`src/rtl/csa_reduction_pipe.sv`:
```
// csa_reduction_pipe: pipelined 3:2 carry-save reduction of NUM_OPS operands to a sum/carry pair
// Ports: clk_i, rst_i (async, active-high); in_valid_i/in_ready_o/in_ops_i/in_tag_i accept an
// operand set; out_valid_o/out_ready_i/out_sum_o/out_carry_o/out_tag_o return the redundant result.
// Macro CSA_FINAL_ADD_EN adds a final register stage that also drives out_total_o = sum + carry.
module csa_reduction_pipe #(
    parameter int NUM_OPS     = 12,
    parameter int WIDTH       = 48,
    parameter int LVL_PER_REG = 1,
    parameter int TAG_W       = 4,
    localparam int OUT_W      = WIDTH + $clog2(NUM_OPS)
) (
    input  logic                     clk_i,
    input  logic                     rst_i,
    input  logic                     in_valid_i,
    output logic                     in_ready_o,
    input  logic [NUM_OPS*WIDTH-1:0] in_ops_i,
    input  logic [TAG_W-1:0]         in_tag_i,
    output logic                     out_valid_o,
    input  logic                     out_ready_i,
    output logic [OUT_W-1:0]         out_sum_o,
    output logic [OUT_W-1:0]         out_carry_o,
    output logic [TAG_W-1:0]         out_tag_o
`ifdef CSA_FINAL_ADD_EN
    ,
    output logic [OUT_W-1:0]         out_total_o
`endif
);
    // Row count after j compressor levels.
    function automatic int cnt_at(input int j);
        int n = NUM_OPS;
        for (int k = 0; k < j; k++) n = n - n / 3;
        return n;
    endfunction

    function automatic int nlvl();
        int n = NUM_OPS;
        int c = 0;
        while (n > 2) begin
            n = n - n / 3;
            c++;
        end
        return c;
    endfunction

    localparam int NLVL = nlvl();
    localparam int L    = 1 + (NLVL + LVL_PER_REG - 1) / LVL_PER_REG;
`ifdef CSA_FINAL_ADD_EN
    localparam int S    = L + 1;
`else
    localparam int S    = L;
`endif

    logic [S-1:0]     v_q;
    logic [S-1:0]     en;
    logic [TAG_W-1:0] t_q [S];

    // Each stage may load when empty or when the stage after it is moving.
    always_comb begin
        en        = '0;
        en[S-1]   = !v_q[S-1] || out_ready_i;
        for (int k = S - 2; k >= 0; k--) en[k] = !v_q[k] || en[k+1];
    end

    always_ff @(posedge clk_i or posedge rst_i) begin
        if (rst_i) begin
            v_q <= '0;
            for (int k = 0; k < S; k++) t_q[k] <= '0;
        end else begin
            if (en[0]) begin
                v_q[0] <= in_valid_i;
                t_q[0] <= in_tag_i;
            end
            for (int k = 1; k < S; k++) begin
                if (en[k]) begin
                    v_q[k] <= v_q[k-1];
                    t_q[k] <= t_q[k-1];
                end
            end
        end
    end

    // Level j: x is the combinational row set, y what the next level sees
    // (registered at stage boundaries, stage index K).
    for (genvar j = 0; j <= NLVL; j++) begin : lv
        localparam int N = cnt_at(j);
        localparam int K = (j + LVL_PER_REG - 1) / LVL_PER_REG;
        logic [N*OUT_W-1:0] x;
        logic [N*OUT_W-1:0] y;
        if (j == 0) begin : ld
            for (genvar i = 0; i < NUM_OPS; i++) begin : z
                assign x[i*OUT_W +: OUT_W] = OUT_W'(in_ops_i[i*WIDTH +: WIDTH]);
            end
        end else begin : cp
            localparam int P = cnt_at(j - 1);
            localparam int G = P / 3;
            for (genvar i = 0; i < G; i++) begin : fa
                logic [OUT_W-1:0] a, b, c;
                assign a = lv[j-1].y[(3*i)*OUT_W +: OUT_W];
                assign b = lv[j-1].y[(3*i+1)*OUT_W +: OUT_W];
                assign c = lv[j-1].y[(3*i+2)*OUT_W +: OUT_W];
                assign x[(2*i)*OUT_W +: OUT_W]   = a ^ b ^ c;
                assign x[(2*i+1)*OUT_W +: OUT_W] = ((a & b) | (a & c) | (b & c)) << 1;
            end
            for (genvar i = 0; i < P - 3 * G; i++) begin : pt
                assign x[(2*G+i)*OUT_W +: OUT_W] = lv[j-1].y[(3*G+i)*OUT_W +: OUT_W];
            end
        end
        if (j % LVL_PER_REG == 0 || j == NLVL) begin : rg
            logic [N*OUT_W-1:0] y_q;
            always_ff @(posedge clk_i or posedge rst_i) begin
                if (rst_i) y_q <= '0;
                else if (en[K]) y_q <= x;
            end
            assign y = y_q;
        end else begin : cb
            assign y = x;
        end
    end

    logic [OUT_W-1:0] sum_w, car_w;
    assign sum_w = lv[NLVL].y[0 +: OUT_W];
    assign car_w = lv[NLVL].y[OUT_W +: OUT_W];

`ifdef CSA_FINAL_ADD_EN
    logic [OUT_W-1:0] fs_q, fc_q, ft_q;
    always_ff @(posedge clk_i or posedge rst_i) begin
        if (rst_i) begin
            fs_q <= '0;
            fc_q <= '0;
            ft_q <= '0;
        end else if (en[L]) begin
            fs_q <= sum_w;
            fc_q <= car_w;
            ft_q <= sum_w + car_w;
        end
    end
    assign out_sum_o   = fs_q;
    assign out_carry_o = fc_q;
    assign out_total_o = ft_q;
`else
    assign out_sum_o   = sum_w;
    assign out_carry_o = car_w;
`endif

    assign out_valid_o = v_q[S-1];
    assign out_tag_o   = t_q[S-1];
    assign in_ready_o  = en[0];
endmodule

```
`config.mk`:
```
export PLATFORM = ihp-sg13g2
export DESIGN_NAME = csa_reduction_pipe
export DESIGN_NICKNAME = d
export VERILOG_FILES = /design/src/rtl/csa_reduction_pipe.sv
export SDC_FILE = /design/constraint.sdc
export NUM_CORES = 2
export LEC_CHECK = 0
export ABC_AREA = 1
export BUFFER_PORTS_ARGS = -buffer_cell sg13g2_buf_4
export CAP_MARGIN = 20
export CORE_ASPECT_RATIO = 2
export CORE_MARGIN = 18
export CORE_UTILIZATION = 30
export CTS_BUF_LIST = sg13g2_buf_8
export DETAILED_ROUTE_END_ITERATION = 10
export GPL_TIMING_DRIVEN = 0
export SLEW_MARGIN = 5
export SYNTH_ARGS = -nofsm -noshare
export SYNTH_HDL_FRONTEND = slang
export SYNTH_SLANG_ARGS = --single-unit
export TNS_END_PERCENT = 20
```
`constraint.sdc`:
```
create_clock -name clk_i -period 43.3 [get_ports clk_i]
set_input_delay 4.33 -clock clk_i [delete_from_list [all_inputs] [get_ports clk_i]]
set_output_delay 4.33 -clock clk_i [all_outputs]
set_load 0.01 [all_outputs]
```
==> results.json <==
{
  "synth_warnings": 1,
  "cts_hold_buf": 0,
  "synth-xor-area-share_pct": 5.56,
  "crit_family": "buffers and inverters",
  "cts_tree": "built",
  "tightest_slew_ps": 504,
  "cp-start-kind": "primary input",
  "grt_usage_pct": 10.8,
  "cts_buffers": 257,
  "grt_pass1_vias": 69800,
  "die_w_um": 540,
  "slew_headroom_pct": 79.9,
  "antenna_left": 0,
  "crit_slowest_cell": "nor3_2",
  "dr_wl_metal3_um": 195000,
  "cts_buffer_depth": 4,
  "syn_to_final_growth_pct": 14.3,
  "post_drt_wl_per_cell_um": 43.9,
  "grt_pass1_wl_um": 653000,
  "hpwl_um": 414000,
  "cts-root-buf": "buf_8",
  "die_h_um": 1040,
  "viasPerCell": 6.59,
  "seq_area_frac_synth_pct": 55.4,
  "syn_avg_cell_area_sq_um": 16.3,
  "rsz0062_at_grt": "no",
  "vias": 73000,
  "antenna_found_initial": 11,
  "status": "complete, no violations",
  "cpPeakStageDelay_ps": 180,
  "holdWs_ps": 287,
  "skew_ps": 20.4,
  "vdd_drop_max_v": 0.00116,
  "synthSimpleGateAreaFrac_pct": 21.0,
  "crit_cells": 11,
  "route.metal4.wl_um": 37900,
  "num_rows": 266,
  "multi_input_area_sq_mm": 0.0563,
  "setup_violations": 0,
  "syn_inst": 9369,
  "clk_pin_slew_ps": 30,
  "post-route-min-period_ps": 9990,
  "worstSetupPathType": "primary input to output port",
  "cts.htree.levels": 5,
  "synth_compound_area_share_pct": 9.28,
  "critPathCaptureType": "output port",
  "r2r_cells": 10,
  "finalSetupTns_ps": 0,
  "finalCritPeriodShare_pct": 23.1,
  "nNetsFinal": 11700,
  "cts_setup_buffers": 0,
  "cp_common_cell": "buf_4",
  "dp.cells": 10800,
  "io_buffers": 689,
  "hold_viol_final": 0,
  "synth_seq_cells": 1724,
  "drtIter0Drc": 6314,
  "p_total_mw": 5.25,
  "arrival_ps": 5660,
  "p_leak_nw": 21700,
  "final_core_util_pct": 34.4,
  "ctsResizeCount": 0,
  "grt_max_degree": 11,
  "p_per_area_mw_per_mm2": 30.1,
  "route.detailed.drc": 0,
  "min_path_type": "flip-flop to flip-flop",
  "drt-metal2-wl_um": 253000,
  "grt_overflow": 0,
  "initial_core_util_pct": 30.1,
  "taps": 0,
  "coreArea_sq_mm": 0.506,
  "finish.cell_count_without_fillers": 11100,
  "path_cells": "buf_4 -> inv_2 -> nand3_1 -> buf_2 -> nor3_2 -> buf_8 -> nand3_1 -> buf_4 -> buf_8 -> buf_4 -> buf_4",
  "cts.sinks": 1724,
  "synth_area_sq_mm": 0.152,
  "critPathRequiredTime_ps": 38970,
  "ys_types": 23,
  "critPathMaxFanout": 8,
  "fillCellCount": 32600,
  "final-seq-area_sq_mm": 0.0845,
  "drt_wl_total_um": 487000,
  "drv_fanout": 0,
  "clock_latency_ps": 490,
  "maxCapViolCount": 0,
  "die_area_sq_mm": 0.564,
  "hold_depth": 1,
  "worst-path-buf-inv": 8,
  "gp_congestion": 0.539,
  "muxShareOfSynthArea_pct": 1.12,
  "drive_above_1_share_pct": 12.4,
  "antenna_cells": 0,
  "drv_slew": 0,
  "synth_comb_area_leader": "simple AND/OR/NAND/NOR gates",
  "dr.pass1.iters": 6,
  "fmax_mhz": 100,
  "boundaryPins": 694
}
==> metal layers <==
| layer | up-vias | part of all wire, % | GRT usage [%] |
|---|---|---|---|
| Metal1 | 35200 | - | - |
| Metal2 | 35000 | 52 | 27.9 |
| Metal3 | 2870 | 40 | 15.3 |
| Metal4 | 30 | 7.8 | 1.14 |
| Metal5 | - | 0.064 | 0 |
==> synth_stat cells (all sizes together) <==
library cell	count	area share (%)
a21o	12	0.10
or2	34	0.20
inv	794	2.8
nor2	767	3.7
xor2	10	0.095
nand4	580	4.1
nand3	50	0.30
xnor2	574	5.5
dfrbpq	1724	55
nand2b	7	0.042
a21oi	554	3.3
o21ai	989	5.9
nand2	2241	11
nor2b	334	2.0
nor3	1	0.011
buf	603	4.8
mux2	94	1.1
tielo	1	0.0048
==> logic make-up after synthesis <==
| logic type | after synthesis |
|---|---|
| other | 1 |
| AO/OA/AOI/OAI | 1555 |
| buffers and inverters | 1397 |
| AND/OR/NAND/NOR | 4014 |
| flip-flops | 1724 |
| multiplexers | 94 |
| XOR/XNOR | 584 |
==> path summary, 6_finish.rpt <==
kind	startpoint	endpoint	slack, ps
setup / recovery	out_ready_i	in_ready_o	33310
hold / removal	v_q[4]	v_q[5]	290
setup reg to reg	v_q[5]	lv[3].rg.y_q[198]	41040
hold reg to reg	v_q[4]	v_q[5]	290
max in group asynchronous	rst_i	lv[1].rg.y_q[14]	37320
min in group asynchronous	rst_i	lv[1].rg.y_q[408]	4740
==> layout by cell type (no fill, tap or decap) <==
cell and n:
a21o_1 12, nand2_1 2241, nand4_1 580, xor2_1 10
dfrbpq_1 1724, nand2b_1 7, inv_1 793, nor2b_1 334
inv_2 3, tielo 4, buf_1 938, or2_1 34
buf_4 809, nor3_2 1, o21ai_1 989, buf_16 5
buf_8 355, mux2_1 94, buf_2 203, xnor2_1 574
nand3_1 50, nor2_1 767, a21oi_1 554
==> flip-flops by register name, indices dropped and copies added (netlist names) <==
register	flops
v_q	6
t_q	20
out_tag_o	4
lv.rg.y_q	1694
==> per-stage QoR <==
stage          instance area, sq um  worst slack, ps
3_5_place_dp                 168000            33200
2_1_floorplan                152000             9940
5_1_grt                      174000            33160
3_3_place_gp                 162000            -3780
6_report                     174000            33310
4_1_cts                      174000            33200
==> power breakdown <==
part	switching [mW]	total, mW	internal (mW)
registers	0.246	3.01	2.77
clock network	0.420	0.891	0.451
logic	0.832	1.35	0.514
total	1.50	5.25	3.73
==> layout make-up <==
class / instances / area share (%)
flip-flops and latches: 1724 / 48.5
plain buffers: 603 / 4.18
repair buffers: 1442 / 8.88
tie cells: 4 / 0.0167
clock buffers: 265 / 3.59
inverters: 794 / 2.48
multi-input cells: 6247 / 32.4
clock inverters: 2 / 0.00833
(Power assumes the default switching activity.)
